`config.mk`:
```
export PLATFORM = asap7
export DESIGN_NAME = alu_muldiv_seq_flat
export DESIGN_NICKNAME = d
export VERILOG_FILES = /design/src/rtl/alu_pkg.sv /design/src/rtl/alu_muldiv_seq_if.sv /design/src/rtl/alu_muldiv_seq_step_logic.sv /design/src/rtl/alu_muldiv_seq.sv /design/src/flat_wrapper.sv
export SDC_FILE = /design/constraint.sdc
export NUM_CORES = 1
export LEC_CHECK = 0
export ABC_AREA = 0
export BUFFER_PORTS_ARGS = -buffer_cell BUFx2_ASAP7_75t_R
export CAP_MARGIN = 40
export CORE_UTILIZATION = 49
export CORNER = WC
export DETAILED_ROUTE_END_ITERATION = 12
export HOLD_SLACK_MARGIN = 12.0
export PLACE_DENSITY = 0.79
export RECOVER_POWER = 50
export SYNTH_ARGS = -nofsm -noshare
export SYNTH_HDL_FRONTEND = slang
export SYNTH_SLANG_ARGS = --single-unit
```
`constraint.sdc`:
```
# times in ps, capacitances in fF
create_clock -name clk -period 330 [get_ports clk]
set_clock_uncertainty 15 [all_clocks]
set_input_delay 66 -clock clk [delete_from_list [all_inputs] [get_ports clk]]
set_output_delay 66 -clock clk [all_outputs]
set_load 5 [all_outputs]
```
`src/rtl/alu_pkg.sv`:
```
// Shared ALU opcodes plus the encodings used by the multiply/divide sequencer.
package alu_pkg;

  localparam logic [3:0] ALU_AND = 4'b0000;
  localparam logic [3:0] ALU_OR  = 4'b0001;
  localparam logic [3:0] ALU_ADD = 4'b0010;
  localparam logic [3:0] ALU_LS  = 4'b0011;
  localparam logic [3:0] ALU_SRS = 4'b0100;
  localparam logic [3:0] ALU_URS = 4'b0101;
  localparam logic [3:0] ALU_SUB = 4'b0110;
  localparam logic [3:0] ALU_SLT = 4'b0111;
  localparam logic [3:0] ALU_ROR = 4'b1000;
  localparam logic [3:0] ALU_ROL = 4'b1001;

  typedef enum logic [1:0] {
    S_IDLE = 2'd0,
    S_STEP = 2'd1,
    S_DONE = 2'd2
  } seq_state_t;

  typedef enum logic {
    OP_MUL = 1'b0,
    OP_DIV = 1'b1
  } md_op_t;

endpackage

```
`src/rtl/alu_muldiv_seq_if.sv`:
```
// Core-side request/response handshake of the multiply/divide sequencer.
interface alu_muldiv_seq_if;
  logic       req_valid;
  logic       req_ready;
  logic       req_op;
  logic [7:0] req_a;
  logic [7:0] req_b;
  logic       rsp_valid;
  logic       rsp_ready;
  logic [7:0] rsp_hi;
  logic [7:0] rsp_lo;
  logic       rsp_err;

  modport master (
    output req_valid, req_op, req_a, req_b, rsp_ready,
    input  req_ready, rsp_valid, rsp_hi, rsp_lo, rsp_err
  );

  modport slave (
    input  req_valid, req_op, req_a, req_b, rsp_ready,
    output req_ready, rsp_valid, rsp_hi, rsp_lo, rsp_err
  );
endinterface

```
`src/rtl/alu_muldiv_seq_step_logic.sv`:
```
// One shift-add (MUL) or restoring-divide (DIV) iteration: ALU drive and next H/L.
module muldiv_step_logic
  import alu_pkg::*;
(
  input  md_op_t     op,
  input  logic [7:0] h,
  input  logic [7:0] l,
  input  logic [7:0] m,
  input  logic [7:0] alu_out,
  input  logic       alu_cr,
  output logic [7:0] alu_ina,
  output logic [7:0] alu_inb,
  output logic [3:0] alu_op,
  output logic [7:0] h_nxt,
  output logic [7:0] l_nxt
);

  logic [8:0] s;
  logic       ok;

  always_comb begin
    s       = {h, l[7]};
    ok      = 1'b0;
    alu_ina = 8'h00;
    alu_inb = 8'h00;
    alu_op  = ALU_ADD;
    h_nxt   = h;
    l_nxt   = l;
    if (op == OP_MUL) begin
      alu_op  = ALU_ADD;
      alu_ina = h;
      alu_inb = l[0] ? m : 8'h00;
      h_nxt   = {alu_cr, alu_out[7:1]};
      l_nxt   = {alu_out[0], l[7:1]};
    end else begin
      // S[8] set means the shifted remainder already exceeds any 8-bit divisor
      alu_op  = ALU_SUB;
      alu_ina = s[7:0];
      alu_inb = m;
      ok      = s[8] | alu_cr;
      h_nxt   = ok ? alu_out : s[7:0];
      l_nxt   = {l[6:0], ok};
    end
  end

endmodule

```
`src/rtl/alu_muldiv_seq.sv`:
```
// Multi-cycle 8x8 unsigned multiply / 8/8 unsigned divide sequencer driving the shared ALU.
module alu_muldiv_seq
  import alu_pkg::*;
#(
  parameter logic [7:0] DIVZ_QUOT   = 8'hFF,
  parameter bit         DIVZ_ERR_EN = 1'b1
) (
  input  logic              clk,
  input  logic              rst,
  alu_muldiv_seq_if.slave   bus,
  output logic              busy,
  output logic [7:0]        alu_ina,
  output logic [7:0]        alu_inb,
  output logic [3:0]        alu_op,
  output logic [4:0]        alu_shamt,
  input  logic [7:0]        alu_out,
  input  logic              alu_cr
);

  seq_state_t state, state_nxt;
  md_op_t     op_q;
  logic [2:0] cnt;
  logic [7:0] h, l, m;
  logic       err_q;
  logic       accept, divz;
  logic [7:0] step_ina, step_inb, h_nxt, l_nxt;
  logic [3:0] step_op;

  muldiv_step_logic u_step (
    .op      (op_q),
    .h       (h),
    .l       (l),
    .m       (m),
    .alu_out (alu_out),
    .alu_cr  (alu_cr),
    .alu_ina (step_ina),
    .alu_inb (step_inb),
    .alu_op  (step_op),
    .h_nxt   (h_nxt),
    .l_nxt   (l_nxt)
  );

  assign divz = (md_op_t'(bus.req_op) == OP_DIV) && (bus.req_b == 8'h00);

  always_ff @(posedge clk or posedge rst) begin
    if (rst) state <= S_IDLE;
    else     state <= state_nxt;
  end

  always_comb begin
    state_nxt     = state;
    accept        = 1'b0;
    bus.req_ready = (state == S_IDLE);
    bus.rsp_valid = (state == S_DONE);
    busy          = (state != S_IDLE);
    alu_ina       = 8'h00;
    alu_inb       = 8'h00;
    alu_op        = ALU_ADD;
    alu_shamt     = 5'd0;
    case (state)
      S_IDLE: begin
        if (bus.req_valid) begin
          accept    = 1'b1;
          state_nxt = divz ? S_DONE : S_STEP;
        end
      end
      S_STEP: begin
        alu_ina = step_ina;
        alu_inb = step_inb;
        alu_op  = step_op;
        if (cnt == 3'd7) state_nxt = S_DONE;
      end
      S_DONE: begin
        if (bus.rsp_ready) state_nxt = S_IDLE;
      end
      default: state_nxt = S_IDLE;
    endcase
  end

  always_ff @(posedge clk or posedge rst) begin
    if (rst) begin
      op_q  <= OP_MUL;
      cnt   <= 3'd0;
      h     <= 8'h00;
      l     <= 8'h00;
      m     <= 8'h00;
      err_q <= 1'b0;
    end else if (accept) begin
      op_q  <= md_op_t'(bus.req_op);
      cnt   <= 3'd0;
      err_q <= divz;
      if (divz) begin
        h <= bus.req_a;
        l <= DIVZ_QUOT;
        m <= 8'h00;
      end else if (md_op_t'(bus.req_op) == OP_DIV) begin
        h <= 8'h00;
        l <= bus.req_a;
        m <= bus.req_b;
      end else begin
        h <= 8'h00;
        l <= bus.req_b;
        m <= bus.req_a;
      end
    end else if (state == S_STEP) begin
      h   <= h_nxt;
      l   <= l_nxt;
      cnt <= cnt + 3'd1;
    end
  end

  // H/L are only written on accept and in STEP, so DONE data stays put under backpressure
  assign bus.rsp_hi  = h;
  assign bus.rsp_lo  = l;
  assign bus.rsp_err = DIVZ_ERR_EN ? err_q : 1'b0;

endmodule

```
`src/flat_wrapper.sv`:
```
// flat-port wrapper written by rule: the top's interface ports become plain ports
module alu_muldiv_seq_flat import alu_pkg::*;
#(
  parameter logic [7:0] DIVZ_QUOT   = 8'hFF,
  parameter bit         DIVZ_ERR_EN = 1'b1
)
  (clk, rst, busy, alu_ina, alu_inb, alu_op, alu_shamt, alu_out, alu_cr, bus_req_valid, bus_req_op, bus_req_a, bus_req_b, bus_rsp_ready, bus_req_ready, bus_rsp_valid, bus_rsp_hi, bus_rsp_lo, bus_rsp_err);
  alu_muldiv_seq_if bus_i ();
  input  logic clk;
  input  logic rst;
  output logic busy;
  output logic [7:0] alu_ina;
  output logic [7:0] alu_inb;
  output logic [3:0] alu_op;
  output logic [4:0] alu_shamt;
  input  logic [7:0] alu_out;
  input  logic alu_cr;
  input wire logic [$bits(bus_i.req_valid)-1:0] bus_req_valid;
  input wire logic [$bits(bus_i.req_op)-1:0] bus_req_op;
  input wire logic [$bits(bus_i.req_a)-1:0] bus_req_a;
  input wire logic [$bits(bus_i.req_b)-1:0] bus_req_b;
  input wire logic [$bits(bus_i.rsp_ready)-1:0] bus_rsp_ready;
  output wire logic [$bits(bus_i.req_ready)-1:0] bus_req_ready;
  output wire logic [$bits(bus_i.rsp_valid)-1:0] bus_rsp_valid;
  output wire logic [$bits(bus_i.rsp_hi)-1:0] bus_rsp_hi;
  output wire logic [$bits(bus_i.rsp_lo)-1:0] bus_rsp_lo;
  output wire logic [$bits(bus_i.rsp_err)-1:0] bus_rsp_err;
  assign bus_i.req_valid = bus_req_valid;
  assign bus_i.req_op = bus_req_op;
  assign bus_i.req_a = bus_req_a;
  assign bus_i.req_b = bus_req_b;
  assign bus_i.rsp_ready = bus_rsp_ready;
  assign bus_req_ready = bus_i.req_ready;
  assign bus_rsp_valid = bus_i.rsp_valid;
  assign bus_rsp_hi = bus_i.rsp_hi;
  assign bus_rsp_lo = bus_i.rsp_lo;
  assign bus_rsp_err = bus_i.rsp_err;
  alu_muldiv_seq #(.DIVZ_QUOT(DIVZ_QUOT), .DIVZ_ERR_EN(DIVZ_ERR_EN)) u_core (.clk(clk), .rst(rst), .bus(bus_i), .busy(busy), .alu_ina(alu_ina), .alu_inb(alu_inb), .alu_op(alu_op), .alu_shamt(alu_shamt), .alu_out(alu_out), .alu_cr(alu_cr));
endmodule
```
==> run summary, run 1 <==
The first global-routing pass estimated 1.51 mm of wire. Power density relative to cell area: 21100 nW/µm². Setup repair after global routing could not meet its margin everywhere. The switching power total is 0.488 mW, and the clock period minus worst slack is 465 ps. The tools report the via count of the first global-routing pass as 3091.

The tools report the number of buffers on the longest clock path as 2. The startpoint type of the worst setup path is a flop. The final reports fail on slew limit, setup timing. The cell area that synthesis handed to floorplanning was 34.5 µm². Clock-pin slew was measured on the worst setup and hold paths at 46 ps. The overall via count from detail_route was 3438. The tool flagged a number of max-cap violations equal to 0. The logs give 30 for the total number of placement rows and 45.2 µm² for the placed cell area. Cells with a size suffix above 1 make up 57.1% of the layout. The remaining antenna violation count was 0.

Across the VDD grid, the largest voltage drop is 5.64 mV. The tools report the clock latency of the later-clocked register in the worst-skew pair as 78 ps. Once layout is complete, the utilization of the core stands at 79.9%. The average cell area after synthesis is 0.121 µm², and the setup slack after layout is -135 ps. Remaining global-route overflow: 0.

Once the floorplan was initialized, standard cells occupied 51.1% of the core. Of the total power, the share spent switching nets is 43.1%. Based on the critical path, the design can be clocked at up to 2.15 GHz. The tools report the number of violations reported at the end of detailed-routing iteration 0 as 98.

The tools report the overall global routing resource usage as 10.8%. The share of the Yosys chip area taken by registers is 34.1%. For this run, design rule violations remaining after detail routing come to 0. The run finished, with violations left.

Routed length per placed instance: 1.92 µm. The synthesis warning total is 1, and the share of the synthesized area in the top cell type is 34.1%. Counting every instance in the synthesized netlist gives 284.

Detailed placement ended at an HPWL of 657 µm. TritonCTS built the clock tree. After synthesis, the share of flip-flops with an asynchronous set or reset is 100%. Relative to the synthesized area, the layout overhead comes to 56.3%.

The final layout contains 485 nets. Entering global routing, the biggest net connects 32 pins. The H-tree generated during clock tree synthesis spans 2 levels. DFFASRHQNx1_ASAP7_75t_R takes more of the synthesized area than any other cell.

Headroom to the max-slew limit came out at -38.8%. The area of the placeable core came out at 67.4 µm². The logs give 634 nW for the leakage component of the power and -62.5 ps for the worst slack after detailed placement.

The run gives 26 as the distinct cell type count of the synthesized netlist. For the final-report hold violation count, the log shows 0. For the worst setup path, the data arrival time is 384 ps.

The class of the tightest hold or removal check was input port to flop. For the endpoint required time on the critical path, the log shows 249 ps. In this run the count of I/O pins placed on the die edge is 75. The number of pins with negative max-slew slack in the final report is 32, and the transition time of the tightest slew-check pin is 444 ps. Summing all non-filler instances in the final layout gives an area of 53.8 µm².

After layout, the design draws a total of 1.13 mW. The floorplan step set the die height to 10.4 µm. The count of endpoints failing setup in the final report is 64. The most common flop cell mapped by yosys was DFFASRHQNx1_ASAP7_75t_R.

The detailed-route wire length was 989 µm. For this run, the detailed router's first-pass iteration total came to 4. In this run the worst path has a maximum fanout of 8. Routability-driven placement finished with a final weighted congestion of 0.616. The total inserted antenna cells is 0, and the average vias per placed instance is 6.68. The die width works out to 10.4 µm.

In this run the clock root is driven by a BUFx2_ASAP7_75t_R. After synthesis, the cell types taking the most area are DFFASRHQNx1_ASAP7_75t_R, OA211x2_ASAP7_75t_R, NAND2x1_ASAP7_75t_R. Counting the buffers created by CTS gives 5.

The die outline area was 108 µm². The total number of clock tree sinks was 31; the ratio of final minimum period to clock period was 141%. Input and output buffers added on the ports amount to 66. Minimum hold slack: 13.9 ps. The clock network power share was 5.3%. In this run, flip-flops and latches consume 17.2% of the power.

The path type of the worst setup path is flop to output pin. The cell-internal power is 0.645 mW. The worst setup path is captured at an output pin. In this run, the combinational gates consume 77.4% of the power. The synthesized flop and latch total was 31.
-- stage by stage --
stage,std cells,setup TNS (ps)
after global routing,515,-4924
after floorplan,321,-1068
final,515,-4418
after global placement,467,-2069
after CTS,507,-4043
after detailed placement,467,-2189
-- state kept, by name, indices dropped and copies added, names as in the netlist --
name                flops
u_core.bus.rsp_hi       8
u_core.bus.rsp_lo       8
u_core.m                8
u_core.cnt              3
u_core.state            2
u_core.bus.rsp_err      1
u_core.op_q             1
-- cells by family (layout without fill, tap and decap cells) --
logic type	Yosys count	count (layout)	share of synthesized area, %
compound gates	89	90	29.6
buf+inv	75	207	13.4
flops	31	31	34.1
other cells	2	39	0.254
simple gates	87	88	22.6
-- cell type report --
cell class	instances	area, µm²
flip-flops and latches	31	11.8
well taps	60	1.75
tie cells	39	1.71
clock buffers	7	0.744
fillers	295	13.5
repair buffers	160	16.2
inverters	40	2.16
multi-input cells	178	19.5
-- placed cells by master, fill, tap and decap left out, types with 2 or more instances in the layout --
cell	synthesis	layout
INVx3_ASAP7_75t_R	0	5
OAI22x1_ASAP7_75t_R	8	8
AO21x1_ASAP7_75t_R	17	16
OA21x2_ASAP7_75t_R	12	13
AND2x2_ASAP7_75t_R	10	8
BUFx12f_ASAP7_75t_R	1	4
OR3x1_ASAP7_75t_R	16	16
NOR3x2_ASAP7_75t_R	0	2
AND2x4_ASAP7_75t_R	1	3
INVx1_ASAP7_75t_R	39	23
INVx2_ASAP7_75t_R	0	11
OAI21x1_ASAP7_75t_R	3	3
AND3x1_ASAP7_75t_R	10	8
AOI22x1_ASAP7_75t_R	8	8
BUFx3_ASAP7_75t_R	2	24
NOR2x1_ASAP7_75t_R	11	2
OA211x2_ASAP7_75t_R	32	32
NOR2x2_ASAP7_75t_R	0	9
OR2x2_ASAP7_75t_R	2	2
NAND2x1_ASAP7_75t_R	34	30
TIELOx1_ASAP7_75t_R	1	7
DFFASRHQNx1_ASAP7_75t_R	31	31
NAND2x2_ASAP7_75t_R	0	4
TIEHIx1_ASAP7_75t_R	1	32
BUFx2_ASAP7_75t_R	32	90
BUFx6f_ASAP7_75t_R	0	47
AOI21x1_ASAP7_75t_R	8	8
-- per-layer routing --
layer	vias to the layer above	track usage, %	routed length (µm)
M6	0	0	0
M3	334	22.2	503
M7	-	0	0
M4	60	3.46	127
M2	1793	23.6	312
M1	1249	-	-
M5	2	3.40	46
-- cell usage after synthesis, drive strengths merged (2+ instances only) --
library cell / number
AND2: 11
AND3: 10
AO21: 17
AOI21: 8
AOI22: 8
BUF: 35
DFFASRHQN: 31
INV: 40
NAND2: 34
NOR2: 11
OA21: 12
OA211: 32
OAI21: 3
OAI22: 8
OR2: 2
OR3: 16
-- worst max-delay path: stages, from the launching register on --
cell and delay (ps):
DFFASRHQNx1_ASAP7_75t_R 123, INVx2_ASAP7_75t_R 37, BUFx6f_ASAP7_75t_R 42, NAND2x1_ASAP7_75t_R 15
OA211x2_ASAP7_75t_R 55, BUFx6f_ASAP7_75t_R 32
-- worst paths after layout --
path	start	endpoint	slack, ps	depth (start not counted)
setup / recovery	u_core.op_q$_DFFE_PP0P_	alu_ina[4]	-135	5
hold / removal	bus_req_a[2]	u_core.bus.rsp_hi[2]$_DFFE_PP0P_	14	3
setup reg to reg	u_core.state[1]$_DFFE_PP0P_	u_core.cnt[1]$_DFFE_PP0P_	-76	8
hold reg to reg	u_core.m[2]$_DFFE_PP0P_	u_core.m[2]$_DFFE_PP0P_	79	1
max in group asynchronous	rst	u_core.m[0]$_DFFE_PP0P_	129	2
min in group asynchronous	rst	u_core.cnt[2]$_DFFE_PP0P_	91	2
-- power by group through the flow --
stage          combinational, mW  sequential, mW  clock (mW)
2_1_floorplan              0.540           0.208           0
3_3_place_gp               0.649           0.198           0
3_5_place_dp               0.655           0.199           0
4_1_cts                    0.839           0.193      0.0603
5_1_grt                    0.903           0.198      0.0628
6_report                   0.878           0.195      0.0605
-- what timing repair did --
item,4_1_cts,5_1_grt
gates cloned,3,1
hold endpoints to repair,3,1
resized for setup,141,29
pin swaps,14,4
hold buffers,3,1
endpoints found under the setup margin,66,68
setup buffers,28,11
Note: power is estimated with default switching activity, not from simulation.
==> run 2, diff against run 1 <==
- ABC_AREA: 0 -> 1
- CORE_UTILIZATION: 49 -> 50
==> run 2 against run 1 <==
  * The run still ends with slew limit, setup timing unresolved
  * Non-clock buffer count up 8
  * Clock power down 6.1%
  * Synthesized cell count up 14%
  * Global-route usage up 0.12 points
  * Count of clock-buffer cells in the layout up 1
  * Die area up 9.8%
  * Sequential power down 7%
  * Wire length up 11%
  * First-iteration DRC count down 53%
  * Register-to-register slack about the same
  * Critical path type unchanged
==> run summary, run 2 <==
The most common cell in the synthesized netlist was NAND2x1_ASAP7_75t_R. For this block, the via count after detailed routing is 3626. The clock net in this run drives a total of 31 sinks. The synthesis warning total is 1, and the layout net count is 541. In this run the vertical extent of the chip is 10.9 µm. The filler cells instantiated in the layout total 301.

The largest single stage delay on the critical path is 108 ps. The total standard cell area after synthesis was 39.5 µm²; the area of the placeable core was 76.5 µm². After floorplanning, the core was divided into 32 placement rows. The run gives 2 as the maximum level of the CTS H-tree. Compared with the post-synthesis result, the final layout area differs by 54.5%.

The count of nets left with antenna violations once routing finished came out at 0. The share of total power dissipated in the clock network is 5.2%. The tools report the combinational group share of total power as 78.2%. Walking the worst path, the cells encountered are BUFx3 > NAND2x2 > AND3x4 > BUFx6f. TritonCTS built the clock tree. The logs give 0 for the final-report hold violation count and 79 ps for the clock latency of the later-clocked register in the worst-skew pair. Die outline area: 118 µm².

The average cell area after synthesis is 0.122 µm², and the wire length of the first global-routing pass is 1.66 mm. The flow ran to the end, but the final reports show violations. The library cell used most frequently in the layout, excluding fill and tap cells, is BUFx2_ASAP7_75t_R.

The final critical path takes up 132% of the cycle. The placed cell area is 48.8 µm². The arrival time of data at the critical path endpoint is 355 ps, and the starting density of the core is 51.6%. The logs give 109 µm for the total length of routed M4 wires and 3370 for the via count of the first global-routing pass.

The share of total power consumed by net switching came out at 46.2%. The longest clock path from root to sink contains 2 buffers. After detailed routing, the average wire length per cell comes to 1.91 µm.

The average vias per placed instance is 6.30. The class of the tightest hold or removal check is input port to flop. Setup violations remaining at the end of the flow were counted as 64. Among cell families on the critical path, the largest total delay comes from flip-flops.

CTS placed an instance of BUFx2_ASAP7_75t_R at the clock tree root. Counting distinct cell types in the post-synthesis netlist gives 29. By count the netlist is led by NAND2x1_ASAP7_75t_R, INVx1_ASAP7_75t_R, AOI21x1_ASAP7_75t_R. In this run the power spent charging and discharging nets is 0.504 mW. Power spread over the standard cell area amounts to 17900 nW/µm². STA classifies the critical path startpoint as a flop. Counting every instance in the synthesized netlist gives 323. The count of buffers from port buffering was 66; the number of buffers created by CTS was 5. In this run the count of I/O pins placed on the die edge is 75.

The cell accounting for the most synthesized area was DFFASRHQNx1_ASAP7_75t_R. Derived from the worst setup path, the maximum achievable clock frequency is 2.29 GHz. Summed over all layers, the global routing overflow is 0.

Setup repair after global routing could not meet its margin everywhere. Of the cells placed in the final design, the portion with a size suffix greater than 1 is 50.6%. The kind of capture point of the worst setup path was an output pin. The synthesized design contains 31 register bits. Along the worst path, the maximum fanout reaches 8.

The tool flagged a number of max-cap violations equal to 0. The HPWL after detailed placement is 675 µm. At the pin with the least slew margin, the transition time is 432 ps.

The worst setup path is of the flop to output pin kind. The clock-pin slew of the registers on the worst-case setup and hold paths was 45 ps. For this block, the routed nets add up to 1.10 mm of wire.

The most common flop cell mapped by yosys is DFFASRHQNx1_ASAP7_75t_R. The setup check on the worst reg-to-reg path leaves a slack of -77 ps. The logs give -106 ps for the setup slack after layout and 32 for the maximum number of pins on one net before global-route repair. The standard cell with the maximum stage delay on the critical path was DFFASRHQNx1_ASAP7_75t_R. The run gives 46 as the number of violations reported at the end of detailed-routing iteration 0. Counting flops with an async set or reset pin after synthesis yields a share of 100%. The floorplan step set the die width to 10.9 µm. For the length of routed M3 wiring, the log shows 594 µm. The number of buffers and inverters on the critical path was 2; the cell-internal power was 0.585 mW. The highest layer touched by signal routing is M5. The top cell types in the final layout, fill and taps aside, are BUFx2_ASAP7_75t_R, BUFx6f_ASAP7_75t_R, AOI21x1_ASAP7_75t_R. Global routing used 11.0% of the available tracks. Summing internal, switching and leakage power gives 1.09 mW. After routing the design area is 61.0 µm². After layout, the minimum clock period comes to 436 ps. In the post-synthesis netlist, the biggest area contributors are DFFASRHQNx1_ASAP7_75t_R, AOI21x1_ASAP7_75t_R, NAND2x1_ASAP7_75t_R. The leakage component of the power is 739 nW, and the final weighted congestion in routability-driven placement is 0.542. After synthesis, flip-flops and latches occupy 29.8% of the total area. Once layout is complete, the utilization of the core stands at 79.7%.

The top cell type by area accounts for 29.8% of the synthesized area. The checks that failed: slew limit, setup timing. The endpoint required time on the critical path is 249 ps, and the detailed-router iteration count before antenna repair is 3. The minimum hold slack is 24.7 ps, and the normalized max-slew margin is -35.1%. The routed length on M2 is 362 µm, and the largest voltage drop on the vdd net is 6.18 mV.

For the number of pins with negative max-slew slack in the final report, the log shows 32. Sequential cells burn 16.6% of the power. The number of antenna diodes in the final layout is 0. The DRC violation count after routing is 0.
==> run 2: changes by cell type after synthesis, moves of 20 or more <==
cell | before | now
NOR2x1_ASAP7_75t_R | 11 | 31
AOI21x1_ASAP7_75t_R | 8 | 34
OAI21x1_ASAP7_75t_R | 3 | 24
OA211x2_ASAP7_75t_R | 32 | 0
BUFx2_ASAP7_75t_R | 32 | 12
==> run 2: cells by family after synthesis <==
kind of cell	count (synthesis)	share of synthesized area (%)
other	2	0.222
DFF	31	29.8
buffers and inverters	71	13.2
and+or+nand+nor	112	26.9
AOI/OAI and AO/OA	107	29.9
==> run 2: worst register-to-register path, stage by stage, from the launching register on <==
cell and delay, ps:
DFFASRHQNx1_ASAP7_75t_R 116, NAND2x2_ASAP7_75t_R 51, BUFx12f_ASAP7_75t_R 43, BUFx6f_ASAP7_75t_R 29, BUFx3_ASAP7_75t_R 27, BUFx3_ASAP7_75t_R 29
AO21x1_ASAP7_75t_R 32, OAI21x1_ASAP7_75t_R 20, AOI21x1_ASAP7_75t_R 18
==> run 2: final cells by class <==
type	count	area (µm²)	share of cell area [%]
clock buffers	8	0.714	1.17
inverters	42	2.27	3.73
multi-input cells	220	25.5	41.8
flip-flops and latches	31	11.8	19.3
well taps	64	1.87	3.06
tie cells	39	1.71	2.80
repair buffers	168	16.7	27.4
repair inverters	4	0.452	0.741
==> run 2: routing by layer <==
metal | track usage (%) | vias up
M7 | 0 | -
M6 | 0 | 0
M5 | 3.40 | 0
M4 | 3.38 | 36
M3 | 24.0 | 275
M2 | 22.2 | 1947
M1 | - | 1368
==> run 2: through the flow <==
stage	TNS, ps	setup slack [ps]	std cells
after floorplan	-418	-24.0	360
after global placement	-1440	-39.7	495
after detailed placement	-1598	-43.9	495
after CTS	-3580	-119	551
after global routing	-4112	-117	576
final	-3492	-106	576
==> run 2: path summary, 6_finish.rpt <==
kind                                        startpoint                          endpoint  depth (start not counted)
min                                      bus_rsp_ready       u_core.state[1]$_DFFE_PP0P_                          4
max reg2reg                u_core.state[1]$_DFFE_PP0P_  u_core.bus.rsp_hi[3]$_DFFE_PP0P_                          8
max                            u_core.op_q$_DFFE_PP0P_                        alu_inb[7]                          4
min in group asynchronous                          rst  u_core.bus.rsp_lo[7]$_DFFE_PP0P_                          2
min reg2reg                    u_core.m[7]$_DFFE_PP0P_           u_core.m[7]$_DFFE_PP0P_                          1
max in group asynchronous                          rst         u_core.cnt[1]$_DFFE_PP0P_                          2
==> run 2: timing repair <==
| item | 4_1_cts | 5_1_grt |
|---|---|---|
| resized for setup | 158 | 32 |
| hold endpoints to repair | 2 | 7 |
| setup endpoints to repair | 66 | 68 |
| pin swaps | 30 | 18 |
| hold buffers | 2 | 7 |
| setup buffers | 40 | 23 |
| cloned | 6 | 2 |
==> run 2: power groups by stage <==
| stage | Sequential (mW) | Combinational (mW) | Clock, mW |
|---|---|---|---|
| floorplan | 0.177 | 0.500 | 0 |
| finish | 0.181 | 0.852 | 0.0568 |
| global placement | 0.182 | 0.589 | 0 |
| global route | 0.183 | 0.881 | 0.0597 |
| detailed placement | 0.183 | 0.596 | 0 |
| CTS | 0.180 | 0.789 | 0.0570 |
==> run 3, diff against run 2 <==
- CELL_PAD_IN_SITES_DETAIL_PLACEMENT: default -> 1
- CELL_PAD_IN_SITES_GLOBAL_PLACEMENT: default -> 1
- CORE_UTILIZATION: 50 -> 38
- PLACE_DENSITY: 0.79 -> 0.78
==> run 3 against run 2 <==
  * Global-route usage decreased by 1.9 points
  * Final cell count increased by 0.17%
  * Clock power increased by 7.2%
  * Design area increased by 1.6%
  * Die area increased by 25%
  * Critical path type unchanged
  * Wire length increased by 10%
  * Highest routed layer unchanged
  * Largest power group unchanged
  * The run still ends with slew limit, setup timing unresolved
  * Fmax decreased by 4.2%
  * Sequential power about the same
  * Critical path depth increased by 2
  * Combinational power increased by 2%
==> run summary, run 3 (synthesis gave the netlist of run 2 again) <==
Traced cell by cell, the critical path runs through BUFx3 > BUFx6f > BUFx12f > NAND2x2 > AOI21x1 > BUFx3. The cell family contributing the most delay on the critical path is buffers and inverters. The tools report the wire length of the first global-routing pass as 1.76 mm. The leakage component of the power was 742 nW; the count of endpoints failing setup in the final report was 64. The tools report the total number of placement rows as 37.

Arrival time of data at the critical path endpoint: 374 ps. Entering global routing, the biggest net connects 32 pins. The routed layout has 3483 vias. The detailed router finished its first iteration with 63 violations. The detail route stage leaves a number of antenna-violating nets equal to 0. The tools report the kind of capture point of the worst setup path as an output pin.

Leaving out fill and tap cells, the most frequent cells in the layout are BUFx2_ASAP7_75t_R, BUFx6f_ASAP7_75t_R, AOI21x1_ASAP7_75t_R. The timing-limited maximum frequency came out at 2.20 GHz. For the pin with the worst max-slew slack, the measured transition is 446 ps.

TritonCTS built the clock tree. After routing, the total negative slack on setup checks comes to -4062 ps. Global routing consumed, over all layers together, 9.10% of the routing resources.

In this run the critical register-to-register path is launched from u_core.state[1]$_DFFE_PP0P_. Final-report hold violation count: 0. Detailed placement finished with a half-perimeter wire length of 741 µm.

The total inserted antenna cells was 0; the final weighted congestion in routability-driven placement was 0.520. The worst path needs 455 ps of the cycle, external delays included. The starting density of the core is 38.9%, and the normalized max-slew margin is -39.4%.

The run gives 2 as the number of buffers on the longest clock path. Cells fill 61.1% of the core in the end. Setup slack after layout: -125 ps. The via count of the first global-routing pass was 3502; the layout cell share with drive strength beyond 1 was 51.3%. For the number of pins with negative max-slew slack in the final report, the log shows 32. The worst setup path is launched from a flop. The logs give 7.18 mV for the largest voltage drop on the vdd net and 15.3 ps for the minimum hold slack. For the endpoint required time on the critical path, the log shows 249 ps. Clock tree synthesis inserted a total of 5 buffers.

Leaving out fill and tap cells, the most frequent cell in the layout is BUFx2_ASAP7_75t_R. In this run the worst setup path begins at u_core.op_q$_DFFE_PP0P_. Layout net count: 533. The critical path in this run is classified as flop to output pin. The die width was 12.2 µm; the maximum cell stage delay along the critical path was 119 ps.

In this run the worst path has a maximum fanout of 5. The worst hold path begins at bus_req_a[0]. Dividing the detail-routed via count by the number of cells gives 6.04.

The power density relative to cell area was 17900 nW/µm². The die outline area was 149 µm²; the floorplan die height was 12.2 µm. The later pin in the worst-skew pair is clocked with a latency of 78 ps. The number of buffers and inverters on the critical path is 4. DRC violation count after routing: 0. After clock tree synthesis, the clock-pin slew on the worst setup and hold paths is 49 ps. 75 I/O pins were placed. The count of buffers from port buffering was 66; the max-cap violation count was 0. After global routing the overflow that remains totals 0. The pre-antenna-repair detailed-routing pass consisted of 3 iterations. The flow ran to the end, but the final reports show violations.

For the detailed-route wire length, the log shows 1.21 mm. The most numerous cell type found on the critical path is BUFx3_ASAP7_75t_R. The tree is rooted in a BUFx2_ASAP7_75t_R. The finished layout holds 577 standard cells, fillers aside.

The layout overhead on the synthesized area is 57.0%, and the routed length per placed instance is 2.10 µm. For this design, the sink count on the clock tree is 31. The ratio of final minimum period to clock period was 138%.

After floorplanning, the core was sized to cover 101 µm². Setup repair after global routing could not meet its margin everywhere. The tightest min-delay check is of the input port to flop type.

The H-tree was split into 2 levels. Standard cell with the maximum stage delay on the critical path: DFFASRHQNx1_ASAP7_75t_R. The final reports fail on slew limit, setup timing. In this run, placement finished with an instance count of 511.
-- run 3: layer usage --
metal / wire, µm / track usage (%) / part of all wire, % / vias to the layer above
M1: - / - / - / 1349
M3: 648 / 20.4 / 53 / 201
M2: 440 / 19.4 / 36 / 1896
M5: 27 / 1.71 / 2.2 / 0
M6: 0 / 0 / 0 / 0
M7: 0 / 0 / 0 / -
M4: 98 / 2.33 / 8.1 / 37
-- run 3: power by group --
group	switching [mW]	internal, mW
registers	0.0301	0.152
clock network	0.0309	0.0300
logic	0.456	0.412
total	0.517	0.594
-- run 3: final cells by class --
type                            instances  area (µm²)
Timing Repair inverter                  3       0.350
Timing Repair Buffer                  160        16.3
Sequential cell                        31        11.8
Tap cell                               74        2.16
Fill cell                             769        39.5
Clock buffer                            7       0.744
Inverter                               42        2.27
Tie cell                               39        1.71
Multi-Input combinational cell        221        26.7
-- run 3: stage by stage --
step | instance area [µm²] | total power, mW | setup slack, ps
after floorplan | 42.6 | 0.677 | -24.0
after global placement | 49.7 | 0.782 | -46.2
after detailed placement | 49.7 | 0.790 | -53.1
after CTS | 58.2 | 1.01 | -127
after global routing | 62.0 | 1.15 | -143
final | 62.0 | 1.11 | -125
-- run 3: path summary, 6_finish.rpt --
path | slack [ps] | cells after the start | end
max | -125 | 6 | alu_ina[4]
min | 15 | 3 | u_core.bus.rsp_hi[0]$_DFFE_PP0P_
max reg2reg | -73 | 7 | u_core.bus.rsp_lo[5]$_DFFE_PP0P_
min reg2reg | 71 | 1 | u_core.m[7]$_DFFE_PP0P_
max in group asynchronous | 129 | 2 | u_core.m[0]$_DFFE_PP0P_
min in group asynchronous | 91 | 2 | u_core.bus.rsp_lo[3]$_DFFE_PP0P_
-- run 3: timing repair --
| action | CTS | global route |
|---|---|---|
| hold buffers | 3 | 3 |
| setup buffers | 26 | 20 |
| endpoints found under the setup margin | 67 | 68 |
| cloned | 7 | 3 |
| pin swaps | 33 | 19 |
| hold endpoints to repair | 3 | 3 |
| gates resized for setup | 147 | 45 |
-- run 3: tightest hold or removal path, delay by kind of cell --
kind / cells / cell delay [ps]
buffers and inverters: 1 / 34
and+or+nand+nor: 1 / 25
AOI/OAI and AO/OA: 1 / 14
